==> config.mk <==
export PLATFORM = ihp-sg13g2
export DESIGN_NAME = nuc_dsp_gen
export DESIGN_NICKNAME = d
export VERILOG_FILES = /design/src/rtl/nuc_pkg.sv /design/src/rtl/nuc_clip_counter.sv /design/src/rtl/nuc_dsp_gen.sv
export SDC_FILE = /design/constraint.sdc
export NUM_CORES = 1
export LEC_CHECK = 0
export ABC_AREA = 1
export BUFFER_PORTS_ARGS = -buffer_cell sg13g2_buf_4
export CAP_MARGIN = 20
export CORE_MARGIN = 24
export CORE_UTILIZATION = 68
export DETAILED_ROUTE_END_ITERATION = 8
export HOLD_SLACK_MARGIN = 0.02
export PLACE_DENSITY_LB_ADDON = 0.08
export SLEW_MARGIN = 0
export SYNTH_ARGS = -nofsm -noshare
export SYNTH_HDL_FRONTEND = slang
export SYNTH_SLANG_ARGS = --single-unit
==> constraint.sdc <==
create_clock -name clk -period 4.8 [get_ports clk]
set_input_delay 0.48 -clock clk [delete_from_list [all_inputs] [get_ports clk]]
set_output_delay 0.48 -clock clk [all_outputs]
set_load 0.05 [all_outputs]
==> src/rtl/nuc_pkg.sv <==
// Shared definitions for the NUC pixel corrector slice.
package nuc_pkg;

  // Bad-pixel replacement policy selected by bad_mode.
  typedef enum logic [1:0] {
    BAD_ZERO   = 2'b00,
    BAD_HOLD   = 2'b01,
    BAD_FILL   = 2'b10,
    BAD_IGNORE = 2'b11
  } bad_mode_e;

  // Enabled cycles from input sample to output register.
  localparam int unsigned NUC_LATENCY = 4;

  // Signed sum width wide enough that product + shifted offset + round never wraps.
  function automatic int unsigned nuc_sum_width(input int unsigned din_w,
                                                input int unsigned gain_w,
                                                input int unsigned ofst_w,
                                                input int unsigned gain_frac);
    int unsigned a;
    int unsigned b;
    a = din_w + gain_w;
    b = ofst_w + gain_frac;
    return ((a > b) ? a : b) + 2;
  endfunction

endpackage

==> src/rtl/nuc_clip_counter.sv <==
// Per-frame clipped-pixel counter; reports the previous frame's count on each sof.
module nuc_clip_counter import nuc_pkg::*; #(
  parameter int unsigned CNT_WIDTH = 20
) (
  input  logic                 clk,
  input  logic                 aresetn,
  input  logic                 cen,
  input  logic                 pix_valid,
  input  logic                 pix_sof,
  input  logic                 pix_clip,
  output logic [CNT_WIDTH-1:0] clip_cnt,
  output logic                 clip_cnt_valid
);

  logic [CNT_WIDTH-1:0] acc;

  // Accumulate clips, latch and restart on sof; a clipped sof pixel belongs to the new frame.
  always_ff @(posedge clk or negedge aresetn) begin
    if (!aresetn) begin
      acc            <= '0;
      clip_cnt       <= '0;
      clip_cnt_valid <= 1'b0;
    end else begin
      // Pulse is cleared on stalled cycles so it never stretches.
      clip_cnt_valid <= cen & pix_valid & pix_sof;
      if (cen && pix_valid) begin
        if (pix_sof) begin
          clip_cnt <= acc;
          acc      <= pix_clip ? CNT_WIDTH'(1) : '0;
        end else if (pix_clip && (acc != '1)) begin
          acc <= acc + CNT_WIDTH'(1);
        end
      end
    end
  end

endmodule

==> src/rtl/nuc_dsp_gen.sv <==
// NUC pixel corrector: dout = sat((din*gain + ofst<<GAIN_FRAC [+ half LSB]) >> GAIN_FRAC),
// four-stage pipeline with sideband, bad-pixel replacement and clip statistics.
module nuc_dsp_gen import nuc_pkg::*; #(
  parameter int unsigned DIN_WIDTH  = 14,
  parameter int unsigned GAIN_WIDTH = 15,
  parameter int unsigned GAIN_FRAC  = 14,
  parameter int unsigned OFST_WIDTH = 16,
  parameter int unsigned ROUND      = 1,
  parameter int unsigned CNT_WIDTH  = 20
) (
  input  logic                  clk,
  input  logic                  aresetn,
  input  logic                  cen,
  input  logic                  bypass,
  input  logic [1:0]            bad_mode,
  input  logic [DIN_WIDTH-1:0]  bad_fill,
  input  logic                  din_valid,
  input  logic                  din_sol,
  input  logic                  din_sof,
  input  logic [DIN_WIDTH-1:0]  din,
  input  logic [GAIN_WIDTH:0]   gain,
  input  logic [OFST_WIDTH-1:0] ofst,
  output logic                  dout_valid,
  output logic                  dout_sol,
  output logic                  dout_sof,
  output logic [DIN_WIDTH-1:0]  dout,
  output logic                  dout_good,
  output logic                  dout_repl,
  output logic                  dout_clip,
  output logic [CNT_WIDTH-1:0]  clip_cnt,
  output logic                  clip_cnt_valid
);

  localparam int unsigned PW = DIN_WIDTH + GAIN_WIDTH;
  localparam int unsigned SW = nuc_sum_width(DIN_WIDTH, GAIN_WIDTH, OFST_WIDTH, GAIN_FRAC);
  localparam logic signed [SW-1:0] RND =
    ((ROUND != 0) && (GAIN_FRAC > 0)) ? (SW'(1) <<< (GAIN_FRAC - 1)) : '0;

  logic                         s1_valid, s1_sol, s1_sof, s1_good;
  logic [DIN_WIDTH-1:0]         s1_din;
  logic [GAIN_WIDTH-1:0]        s1_coef;
  logic signed [OFST_WIDTH-1:0] s1_ofst;

  logic                         s2_valid, s2_sol, s2_sof, s2_good;
  logic [DIN_WIDTH-1:0]         s2_din;
  logic [PW-1:0]                s2_prod;
  logic signed [OFST_WIDTH-1:0] s2_ofst;

  logic                         s3_valid, s3_sol, s3_sof, s3_good;
  logic [DIN_WIDTH-1:0]         s3_din;
  logic signed [SW-1:0]         s3_sum;

  logic signed [SW-1:0]         prod_ext, ofst_sh, sum_next, r;
  logic [DIN_WIDTH-1:0]         corr, eff_last, last_good, nxt_dout;
  logic                         corr_clip, nxt_good, nxt_repl, nxt_clip;
  bad_mode_e                    mode;

  // S3 adder operands: zero-extended product, sign-extended scaled offset, round constant.
  always_comb begin
    prod_ext = $signed(SW'(s2_prod));
    ofst_sh  = SW'(s2_ofst) <<< GAIN_FRAC;
    sum_next = prod_ext + ofst_sh + RND;
  end

  // S1..S3: register inputs, multiply, add; sideband travels alongside.
  always_ff @(posedge clk or negedge aresetn) begin
    if (!aresetn) begin
      s1_valid <= 1'b0; s1_sol <= 1'b0; s1_sof <= 1'b0; s1_good <= 1'b0;
      s1_din   <= '0;   s1_coef <= '0;  s1_ofst <= '0;
      s2_valid <= 1'b0; s2_sol <= 1'b0; s2_sof <= 1'b0; s2_good <= 1'b0;
      s2_din   <= '0;   s2_prod <= '0;  s2_ofst <= '0;
      s3_valid <= 1'b0; s3_sol <= 1'b0; s3_sof <= 1'b0; s3_good <= 1'b0;
      s3_din   <= '0;   s3_sum  <= '0;
    end else if (cen) begin
      s1_valid <= din_valid;
      s1_sol   <= din_sol & din_valid;
      s1_sof   <= din_sof & din_valid;
      s1_good  <= gain[GAIN_WIDTH];
      s1_din   <= din;
      s1_coef  <= gain[GAIN_WIDTH-1:0];
      s1_ofst  <= $signed(ofst);

      s2_valid <= s1_valid; s2_sol <= s1_sol; s2_sof <= s1_sof; s2_good <= s1_good;
      s2_din   <= s1_din;
      s2_prod  <= PW'(s1_din) * PW'(s1_coef);
      s2_ofst  <= s1_ofst;

      s3_valid <= s2_valid; s3_sol <= s2_sol; s3_sof <= s2_sof; s3_good <= s2_good;
      s3_din   <= s2_din;
      s3_sum   <= sum_next;
    end
  end

  // S4: shift, saturate, then choose between corrected, replacement and bypass values.
  always_comb begin
    mode      = bad_mode_e'(bad_mode);
    r         = s3_sum >>> GAIN_FRAC;
    corr      = '0;
    corr_clip = 1'b0;
    if (r < 0) begin
      corr_clip = 1'b1;
    end else if (r[SW-1:DIN_WIDTH] != '0) begin
      corr      = '1;
      corr_clip = 1'b1;
    end else begin
      corr = r[DIN_WIDTH-1:0];
    end

    // A line start never inherits a pixel from the previous line.
    eff_last = s3_sol ? bad_fill : last_good;

    nxt_dout = corr;
    nxt_good = s3_good;
    nxt_repl = 1'b0;
    nxt_clip = corr_clip;
    if (bypass) begin
      nxt_dout = s3_din;
      nxt_good = 1'b0;
      nxt_clip = 1'b0;
    end else if (!s3_good && (mode != BAD_IGNORE)) begin
      nxt_repl = 1'b1;
      nxt_clip = 1'b0;
      case (mode)
        BAD_ZERO: nxt_dout = '0;
        BAD_HOLD: nxt_dout = eff_last;
        default:  nxt_dout = bad_fill;
      endcase
    end
  end

  // S4 output register and last-good tracker.
  always_ff @(posedge clk or negedge aresetn) begin
    if (!aresetn) begin
      dout_valid <= 1'b0; dout_sol <= 1'b0; dout_sof <= 1'b0;
      dout       <= '0;   dout_good <= 1'b0; dout_repl <= 1'b0; dout_clip <= 1'b0;
      last_good  <= '0;
    end else if (cen) begin
      dout_valid <= s3_valid;
      dout_sol   <= s3_sol;
      dout_sof   <= s3_sof;
      dout       <= nxt_dout;
      dout_good  <= nxt_good;
      dout_repl  <= nxt_repl;
      dout_clip  <= nxt_clip;
      if (s3_valid && s3_good && !bypass) begin
        last_good <= corr;
      end
    end
  end

  nuc_clip_counter #(
    .CNT_WIDTH (CNT_WIDTH)
  ) u_clip_counter (
    .clk            (clk),
    .aresetn        (aresetn),
    .cen            (cen),
    .pix_valid      (s3_valid),
    .pix_sof        (s3_sof),
    .pix_clip       (nxt_clip),
    .clip_cnt       (clip_cnt),
    .clip_cnt_valid (clip_cnt_valid)
  );

endmodule
==> results of run 1 <==
## power by group through the flow
stage          Clock [W]  Combinational (W)  Sequential (W)
5_1_grt          0.00153            0.00690         0.00319
6_report         0.00146            0.00625         0.00316
4_1_cts          0.00146            0.00623         0.00316
3_5_place_dp           0            0.00619         0.00318
3_3_place_gp           0            0.00605         0.00317
2_1_floorplan          0            0.00513         0.00327
## worst max-delay path, delay by kind of cell, from the launching register on
family          cells  cell delay [ns]
buf+inv             2             0.39
flops               1             0.23
xor+xnor           10             1.49
simple gates       20             1.60
compound gates      1             0.07
## state kept, by name (all words and copies together) (netlist names), 14 cells and up
signal	cells
s2_din	14
s2_prod	16
s2_ofst	16
last_good	14
s1_ofst	16
s3_din	14
dout	14
s1_din	14
s1_coef	15
u_clip_counter.acc	20
s3_sum	17
u_clip_counter.clip_cnt	20
## cells by family after synthesis
logic type / share of synthesized area
xor+xnor: 0.155
mux: 0.0376
compound gates: 0.115
flops: 0.331
buf+inv: 0.106
simple gates: 0.255
## synth_stat cells, types with 9 or more instances
cell | instances | share of area
buf_4 | 12 | 0.0056
buf_16 | 9 | 0.013
buf_8 | 21 | 0.016
nor2b_1 | 52 | 0.015
buf_2 | 14 | 0.0041
nand2_1 | 458 | 0.11
mux2_1 | 63 | 0.037
nand2b_1 | 59 | 0.017
inv_1 | 292 | 0.051
buf_1 | 65 | 0.015
xnor2_1 | 185 | 0.087
a21oi_1 | 205 | 0.060
a22oi_1 | 34 | 0.012
nand2_2 | 32 | 0.011
a21o_1 | 22 | 0.0090
o21ai_1 | 99 | 0.029
xor2_1 | 146 | 0.069
and2_1 | 30 | 0.0088
nor2_1 | 246 | 0.058
dfrbpq_1 | 209 | 0.33
nand3_1 | 97 | 0.028
## how the worst max path moves through the flow
stage          startpoint  cells past startpoint  slack [ns]     endpoint
2_1_floorplan   s1_din[3]                     35        1.63  s2_prod[27]
3_5_place_dp    s1_din[3]                     33        0.97  s2_prod[25]
6_report        s1_din[3]                     33        0.89  s2_prod[25]
4_1_cts         s1_din[3]                     33        0.92  s2_prod[25]
3_3_place_gp    s1_din[3]                     32        1.11  s2_prod[28]
5_1_grt         s1_din[3]                     35        0.47  s2_prod[27]
## through the flow
stage               worst slack, ns  instance area, um^2   util  hold slack (ns)  std cells
floorplan                      1.63                30900      -            0.267       2386
global placement               1.11                31800  0.718            0.274       2511
detailed placement            0.970                31800  0.718            0.280       2511
CTS                           0.919                33300  0.750            0.289       2546
global route                  0.468                33300  0.750            0.301       2546
finish                        0.892                33300  0.750            0.288       2546
## cell usage in the layout (no fill, tap or decap), types with 22 or more instances in the layout
| master | netlist | final |
|---|---|---|
| nand2_1 | 458 | 458 |
| inv_1 | 292 | 293 |
| nor2_1 | 246 | 246 |
| dfrbpq_1 | 209 | 209 |
| a21oi_1 | 205 | 205 |
| xnor2_1 | 185 | 185 |
| xor2_1 | 146 | 146 |
| buf_1 | 65 | 137 |
| buf_4 | 12 | 109 |
| o21ai_1 | 99 | 99 |
| nand3_1 | 97 | 97 |
| mux2_1 | 63 | 63 |
| nand2b_1 | 59 | 59 |
| nor2b_1 | 52 | 52 |
| a22oi_1 | 34 | 34 |
| nand2_2 | 32 | 32 |
| and2_1 | 30 | 30 |
| buf_16 | 9 | 29 |
| a21o_1 | 22 | 22 |
## area by class of cell
class	count	area, um^2	share of cell area
multi-input combinational	1762	17400	0.523
sequential	209	10200	0.308
timing repair buffer	246	2580	0.0775
inverter	294	1610	0.0483
clock buffer	34	1430	0.0431
clock inverter	1	5.44	0.000164
## metal layers
metal / share of wire / up-vias / global-route usage
Metal5: 0.00044 / - / 0
Metal4: 0.059 / 7 / 0.00542
Metal3: 0.41 / 510 / 0.159
Metal2: 0.54 / 6639 / 0.281
Metal1: - / 7929 / -
==> summary.txt, run 1 <==
Setup path
  – Cells on worst reg2reg path: 33
  – Crit end category: flip-flop
  – Critical R2R Capture: s2_prod[25]
  – Worst Path Required: 4.98 ns
  – Critical Path Source Type: flip-flop
  – CP arrival: 4.09 ns
  – Critical path's slowest cell: dfrbpq_1
  – Slowest stage delay, CP: around 0.23 ns
  – FF-to-FF setup slack: 0.89 ns
  – Maximum fanout along the worst path: 8
  – Setup CP Type: reg -> reg
  – Worst r2r src: s1_din[3]

Synthesis
  – Register area share after synthesis: 0.331
  – Prevailing post-synth register cell: dfrbpq_1
  – Area of the mapped netlist: 0.0309 mm^2
  – Syn_nets: between 2k and 2.5k
  – Yosys cell types: 34
  – Warnings from Yosys: 1
  – Syn Inst Count: 2386
  – Yosys reg bits: 209
  – Avg Synthesized Cell Area: 13.0 um^2

STA
  – Clock Skews: approximately 0.012 ns
  – Max-fanout violation count: 0
  – Final setup fails: 0
  – Slew HR: 0.782
  – Peak Freq: between 0.2 and 0.3 GHz
  – Final Hold Vio Count: 0
  – Final setup TNS: 0 ns
  – Crit share post-route: 0.814
  – Min cycle time layout: 3.91 ns
  – Pins over their slew limit: 0
  – Setup repair after global routing missed its margin: no
  – Worst-Margin Slew: between 0.5 and 0.6 ns

Global route
  – First-pass GRT wire length: 91300 um
  – Vias in the first global route: ~14k
  – Grt total ovfl: 0
  – Total Routing Usage GR: 0.108
  – Pin count of the biggest net entering global routing: 9
  – Initial antenna violation count: 0

Die
  – Core Area: 0.0443 mm^2
  – N_taps: 0
  – Height of the die: 261 um
  – Io pins: 110
  – FP Rows: 55
  – Full die area: 0.0682 mm^2
  – Die width: 261 um
  – Starting Density: 0.698

Power
  – Net Sw Power: around 0.0042 W
  – Internal power: 0.00666 W
  – Flop pwr share: 0.291
  – Tot Pwr: about 0.011 W
  – Switching part of the total power: 0.387
  – Comb pwr share: 0.575
  – Clock power frac: 0.134
  – Pwr dens: 327 mW/mm^2
  – Worst IR drop on VDD: 0.0230 V
  – P_leak: 902 nW

Clock network
  – Worst skew pair latency: 0.31 ns
  – CTS Buf Count: 32
  – CTS Buffer Depth: 3
  – CTS H-tree lvls: 2
  – Post-CTS Hold Fix Bufs: 0
  – TritonCTS clock tree: built
  – Reg clk slew, reported paths: 0.03 ns
  – Cts repair resizes: 0
  – Sink Count: 209
  – Root buf cell: buf_8
  – Number of setup buffers added after CTS: 0

Drt
  – 1st-pass router iterations: 5
  – DRT antenna net count: 0
  – Final WL: 57000 um
  – Iter 0 DRT Violations: 859
  – Vias: 15.1k
  – Metal3 WL: roughly 23000 um
  – DR DRC count: 0
  – Wire length per cell: 22.4 um
  – Vias per cell: approximately 5.9
  – WL Metal2: 30500 um
  – Metal4 wire len: 3370 um

Final layout
  – ANT cells: 0
  – # fillers: 2024
  – # nets final: 2614
  – Share of cells above drive strength 1: 0.0742
  – Synthesis-to-layout area growth: 7.57%

Placement
  – Gpl congestion: about 0.52
  – DP Wirelength: 45900 um
  – Buffers on Ports: 109

Worst hold path
  – Cell depth of the worst min-delay path: 2
  – Hold Path Class: reg -> reg
  – Hold_sp: dout_sof
  – Endpoint of the worst hold path: dout_sof

Flow run
  – Max-Cap Viols: 0

Outcome
  – Run status: finished, final reports clean
No activity file was read; power rests on OpenSTA's default activity.
==> inputs of run 2 (changes only) <==
Settings changed: CORE_UTILIZATION 68 to 63.
Clock period 4.8 ns to 4.05 ns, I/O delays scaled along.
==> run 2 against run 1 <==
  * Final area is 0.86% higher
  * Global-route usage is 0.82 points lower
  * Die area is 6.5% higher
  * Via count is 2.0% lower
  * Clock-buffer cell count stayed put
  * Worst hold slack worse by 0.024 ns
  * Clock power is 18% higher
  * Sequential share of layout area is 0.22 points lower
  * Setup slack worse by 0.52 ns
  * Sequential power is 19% higher
  * Clock skew is 0.0024 ns higher
  * Critical path depth is 2 lower
==> summary.txt, run 2 (same netlist as run 1, synthesis figures left out) <==
Outcome
  – Run status: finished, final reports clean

Power
  – Tot Pwr: 0.0130 W
  – P_leak: 1090 nW
  – Comb pwr share: 0.579
  – Clock power frac: 0.133
  – Worst IR drop on VDD: approximately 0.027 V
  – Net Sw Power: 0.00504 W
  – Switching part of the total power: 0.387
  – Internal power: about 0.008 W
  – Pwr dens: 388 mW/mm^2
  – Flop pwr share: 0.288

Setup path
  – Critical Path Source Type: flip-flop
  – Most used cell, CP: xnor2_1
  – Crit end category: flip-flop
  – Setup CP Type: reg -> reg
  – Worst Path Required: 4.24 ns
  – Critical path's slowest cell: dfrbpq_2
  – Slowest stage delay, CP: 0.22 ns
  – CP arrival: between 3 and 4 ns
  – Maximum fanout along the worst path: 7

Global route
  – Vias in the first global route: approximately 15k
  – Total Routing Usage GR: 0.0998
  – GRT Metal2 Usage: 0.241
  – Grt total ovfl: 0
  – Most Crowded Layer GR: Metal2
  – First-pass GRT wire length: 89800 um
  – Initial antenna violation count: 0
  – Metal4 Use GR: 0.000946
  – Metal3 Track Usage GR: 0.164
  – Pin count of the biggest net entering global routing: 9

Drt
  – Iter 0 DRT Violations: 732
  – DR DRC count: 0
  – Vias per cell: 5.75
  – WL Metal2: 29300 um
  – Metal4 wire len: 1690 um
  – Vias: 14.8k
  – DRT antenna net count: 0
  – Wire length per cell: 21.8 um
  – Metal3 WL: 25100 um
  – 1st-pass router iterations: 5
  – Final WL: 56100 um

Die
  – Die width: 270 um
  – Core Area: between 0.04 and 0.05 mm^2
  – N_taps: 0
  – Starting Density: 0.648
  – Full die area: just over 0.07 mm^2
  – Height of the die: 270 um
  – FP Rows: 57
  – Io pins: 110

STA
  – Worst-Margin Slew: 0.494 ns
  – Crit share post-route: 0.907
  – Slew HR: 0.803
  – Max-fanout violation count: 0
  – Clock Skews: 0.0143 ns
  – Pins over their slew limit: 0
  – Final Hold Vio Count: 0
  – Min cycle time layout: 3.67 ns
  – Final setup fails: 0
  – Final Hold Slack: 0.264 ns
  – Peak Freq: 0.272 GHz

Final layout
  – Commonest non-fill, non-tap cell in the layout: nand2_1
  – Most frequent cells in the layout: nand2_1 (455), inv_1 (293), nor2_1 (245)
  – # fillers: 2324
  – Design Area, Final: between 0.03 and 0.04 mm^2
  – # nets final: 2638
  – Share of cells above drive strength 1: 0.0868
  – Fin cells: 2570
  – Top flop regs: u_clip_counter.acc x20, u_clip_counter.clip_cnt x20, s3_sum x17
  – Synthesis-to-layout area growth: 8.49%
  – ANT cells: 0

Clock network
  – Worst skew pair latency: 0.31 ns
  – Sink Count: between 200 and 250
  – Post-CTS Hold Fix Bufs: 0
  – Root buf cell: buf_8
  – CTS H-tree lvls: 2
  – Reg clk slew, reported paths: roughly 0.030 ns
  – CTS Buf Count: 32
  – TritonCTS clock tree: built
  – CTS Buffer Depth: 3

Placement
  – Placed insts: ~2.5k
  – Gpl congestion: 0.525
  – Post-place instance area: 0.0318 mm^2
  – Buffers on Ports: 109
  – DP Wirelength: 45600 um

Worst hold path
  – Hold Path Class: in -> reg

Flow run
  – Max-Cap Viols: 0
[run 2: routing by layer]
metal | part of all wire | vias to the layer above
Metal3 | 0.45 | 269
Metal1 | - | 7995
Metal5 | 0 | -
Metal4 | 0.030 | 0
Metal2 | 0.52 | 6521
[run 2: critical path: cells and delay by family, from the launching register on]
| kind | cells | cell delay, ns |
|---|---|---|
| buf+inv | 3 | 0.34 |
| compound gates | 1 | 0.07 |
| flops | 1 | 0.22 |
| simple gates | 16 | 1.26 |
| xor+xnor | 11 | 1.68 |
[run 2: through the flow]
stage | utilization | worst slack [ns] | setup TNS (ns)
CTS | 0.698 | 0.201 | 0
finish | 0.703 | 0.376 | 0
detailed placement | 0.668 | 0.246 | 0
global route | 0.703 | -0.0102 | -0.0102
global placement | 0.668 | 0.406 | 0
floorplan | - | 0.880 | 0
[run 2: repair_timing]
| action | CTS | global route |
|---|---|---|
| setup buffers | 0 | 23 |
| resized for setup | 0 | 33 |
| setup endpoints to repair | 0 | 5 |
[run 2: final timing paths]
check	startpoint	endpoint	slack, ns	depth (start not counted)
min in group asynchronous	aresetn	s1_ofst[11]	0.31	1
max	s1_din[4]	s2_prod[28]	0.38	31
max in group asynchronous	aresetn	last_good[2]	2.63	5
min	din[0]	s1_din[0]	0.26	3
max reg2reg	s1_din[4]	s2_prod[28]	0.38	31
min reg2reg	s2_din[4]	s3_din[4]	0.29	2
[run 2: layout make-up]
class | instances | area [um^2] | area share
multi-input cells | 1762 | 17400 | 0.519
flip-flops and latches | 209 | 10300 | 0.306
repair buffers | 270 | 2830 | 0.0842
inverters | 294 | 1610 | 0.0479
clock buffers | 34 | 1430 | 0.0427
clock inverters | 1 | 5.44 | 0.000162
[run 2: power by group through the flow]
stage | clock network [W] | registers (W) | logic (W)
2_1_floorplan | 0 | 0.00388 | 0.00608
3_3_place_gp | 0 | 0.00375 | 0.00721
3_5_place_dp | 0 | 0.00377 | 0.00738
4_1_cts | 0.00175 | 0.00375 | 0.00741
5_1_grt | 0.00183 | 0.00379 | 0.00834
6_report | 0.00173 | 0.00375 | 0.00753
==> inputs of run 3 (changes only) <==
Settings changed: ABC_AREA 1 to default, CORE_MARGIN 24 to 22, PLACE_DENSITY_LB_ADDON 0.08 to 0.3.
==> run 3 against run 2 <==
  * Die area increased by 5.3%
  * Power increased by 10%
  * Utilization increased by 0.73 points
  * Sequential share of layout area decreased by 3.6 points
  * Worst hold slack improved by 0.012 ns
  * Area after synthesis increased by 10%
  * Via count increased by 24%
  * Highest routed layer is now Metal5
  * Largest power group unchanged
  * Clock-buffer cell count unchanged
  * Critical path type unchanged
  * Routed wire length increased by 31%
  * Clock skew increased by 0.0055 ns
  * Clock power about the same
==> summary.txt, run 3 <==
Outcome
  – Run status: finished, final reports clean

Synthesis
  – Count leader, synth: nand2_1
  – Register area share after synthesis: 0.301
  – Prevailing post-synth register cell: dfrbpq_1
  – Yosys cell types: 34
  – Syn Inst Count: 2499
  – Yosys reg bits: between 200 and 250
  – Synth cell count leaders: nand2_1 (349), xnor2_1 (283), o21ai_1 (258), dfrbpq_1 (209), mux2_1 (159)
  – Avg Synthesized Cell Area: 13.6 um^2
  – Area of the mapped netlist: 0.0341 mm^2
  – Warnings from Yosys: 1
  – Post-synth top area share: 0.301
  – Area leader, netlist: dfrbpq_1
  – Syn_nets: 2568
  – Leading post-synthesis cells by cell area: dfrbpq_1 (30%), xnor2_1 (12%), mux2_1 (8.5%)

Global route
  – First-pass GRT wire length: 110000 um
  – Total Routing Usage GR: 0.118
  – Vias in the first global route: 16.8k
  – Grt total ovfl: 0
  – Initial antenna violation count: 0
  – Pin count of the biggest net entering global routing: 9

STA
  – Final worst slack: 0.113 ns
  – Slew HR: 0.766
  – Worst-Margin Slew: just under 0.6 ns
  – Final setup TNS: 0 ns
  – Clock Skews: 0.0198 ns
  – Crit share post-route: 0.972
  – Pins over their slew limit: 0
  – Final Hold Slack: 0.276 ns
  – Final setup fails: 0
  – Final Hold Vio Count: 0
  – Max-fanout violation count: 0
  – Min cycle time layout: 3.94 ns
  – Peak Freq: 0.254 GHz

Drt
  – Final WL: around 73000 um
  – Iter 0 DRT Violations: 1390
  – Vias per cell: around 6.6
  – Wire length per cell: 26.3 um
  – Vias: 18.3k
  – DR DRC count: 0
  – 1st-pass router iterations: 7
  – DRT antenna net count: 0

Setup path
  – Buf/Inv on CP: 4
  – Crit end category: flip-flop
  – Critical path depth: 27
  – Setup CP Type: reg -> reg
  – Worst r2r src: s1_coef[1]
  – Critical Path Source Type: flip-flop
  – Cells on worst reg2reg path: 27
  – Family with the most delay on the worst path: compound AO/OA/AOI/OAI gates
  – Maximum fanout along the worst path: 7
  – Critical path's slowest cell: xnor2_1
  – CP arrival: 4.13 ns
  – Worst Path Required: 4.24 ns
  – Most used cell, CP: o21ai_1
  – FF-to-FF setup slack: 0.11 ns
  – Critical R2R Capture: s2_prod[27]
  – Slowest stage delay, CP: 0.25 ns

Worst hold path
  – Endpoint of the worst hold path: s1_din[10]
  – Cell depth of the worst min-delay path: 3
  – Hold_sp: din[10]
  – Hold Path Class: in -> reg

Die
  – Core Area: 0.0536 mm^2
  – Io pins: 110
  – Height of the die: roughly 280 um
  – Die width: 277 um
  – Starting Density: 0.636
  – N_taps: 0
  – Full die area: ~0.076 mm^2
  – FP Rows: 61

Final layout
  – ANT cells: 0
  – Top flop regs: u_clip_counter.acc x20, u_clip_counter.clip_cnt x20, s3_sum x17
  – Fin cells: about 2.8k
  – Commonest non-fill, non-tap cell in the layout: nand2_1
  – Most frequent cells in the layout: nand2_1 (343), buf_1 (289), xnor2_1 (283)
  – Share of cells above drive strength 1: 0.101
  – # nets final: between 2k and 3k
  – Synthesis-to-layout area growth: 11.8%

Power
  – Pwr dens: 376 mW/mm^2
  – P_leak: 1240 nW
  – Worst IR drop on VDD: 0.0200 V

Placement
  – DP Wirelength: 56800 um
  – Worst slack, placed: -0.0740 ns
  – Gpl congestion: 0.542
  – Placed insts: 2625
  – Buffers on Ports: 109

Clock network
  – Worst skew pair latency: 0.31 ns
  – CTS Buf Count: 32
  – Sink Count: 209
  – Root buf cell: buf_8
  – CTS H-tree lvls: 2
  – CTS Buffer Depth: 3
  – Reg clk slew, reported paths: about 0.030 ns
  – TritonCTS clock tree: built

Flow run
  – Max-Cap Viols: 0
run 3: how the worst max path moves through the flow:
stage	from	slack, ns	endpoint
3_3_place_gp	s1_din[5]	0.02	s2_prod[28]
3_5_place_dp	s1_din[5]	-0.07	s2_prod[28]
2_1_floorplan	s1_din[8]	0.57	s2_prod[27]
5_1_grt	s1_coef[1]	-0.13	s2_prod[27]
4_1_cts	s1_din[6]	0.007	s2_prod[28]
6_report	s1_coef[1]	0.11	s2_prod[27]
run 3: where the power goes:
part	total [W]	switching [W]	internal, W
combinational	0.00890	0.00507	0.00382
clock	0.00176	0.000630	0.00112
sequential	0.00367	0.000225	0.00345
total	0.0143	0.00593	0.00840
run 3: logic make-up (layout without fill, tap and decap cells):
| kind of cell | count (synthesis) | count (layout) | share of synthesized area |
|---|---|---|---|
| xor+xnor | 365 | 365 | 0.156 |
| simple gates | 878 | 878 | 0.216 |
| buf+inv | 335 | 622 | 0.0817 |
| compound gates | 552 | 552 | 0.160 |
| flops | 209 | 209 | 0.301 |
| mux | 160 | 160 | 0.0858 |
run 3: final cells by class:
class	count	area [um^2]
multi-input cells	1955	21100
clock buffers	34	1430
clock inverters	1	5.44
flip-flops and latches	209	10300
inverters	100	544
repair buffers	487	4680
fillers	2483	15500
run 3: worst min-delay path: cells and delay by family:
| kind | cells | cell delay (ns) |
|---|---|---|
| buf+inv | 1 | 0.06 |
| simple gates | 1 | 0.04 |
| compound gates | 1 | 0.04 |
run 3: repair_timing:
item	4_1_cts	5_1_grt
pin swaps	1	118
setup buffers	4	122
resized for setup	2	101
hold buffers	0	0
cloned	0	0
setup endpoints to repair	4	9
run 3: metal layers:
layer   share of wire  up-vias  global-route usage  routed length, um
Metal3           0.42      915               0.179              30500
Metal2           0.50     8304               0.301              37000
Metal5        0.00055        -                   0                 40
Metal4          0.078        6             0.00543               5740
Metal1              -     9116                   -                  -
run 3: stage by stage:
stage	util	instance area, um^2	total power [W]
6_report	0.711	38100	0.0143
5_1_grt	0.711	38100	0.0152
4_1_cts	0.687	36800	0.0136
3_5_place_dp	0.660	35300	0.0118
3_3_place_gp	0.660	35300	0.0115
2_1_floorplan	-	34100	0.0101
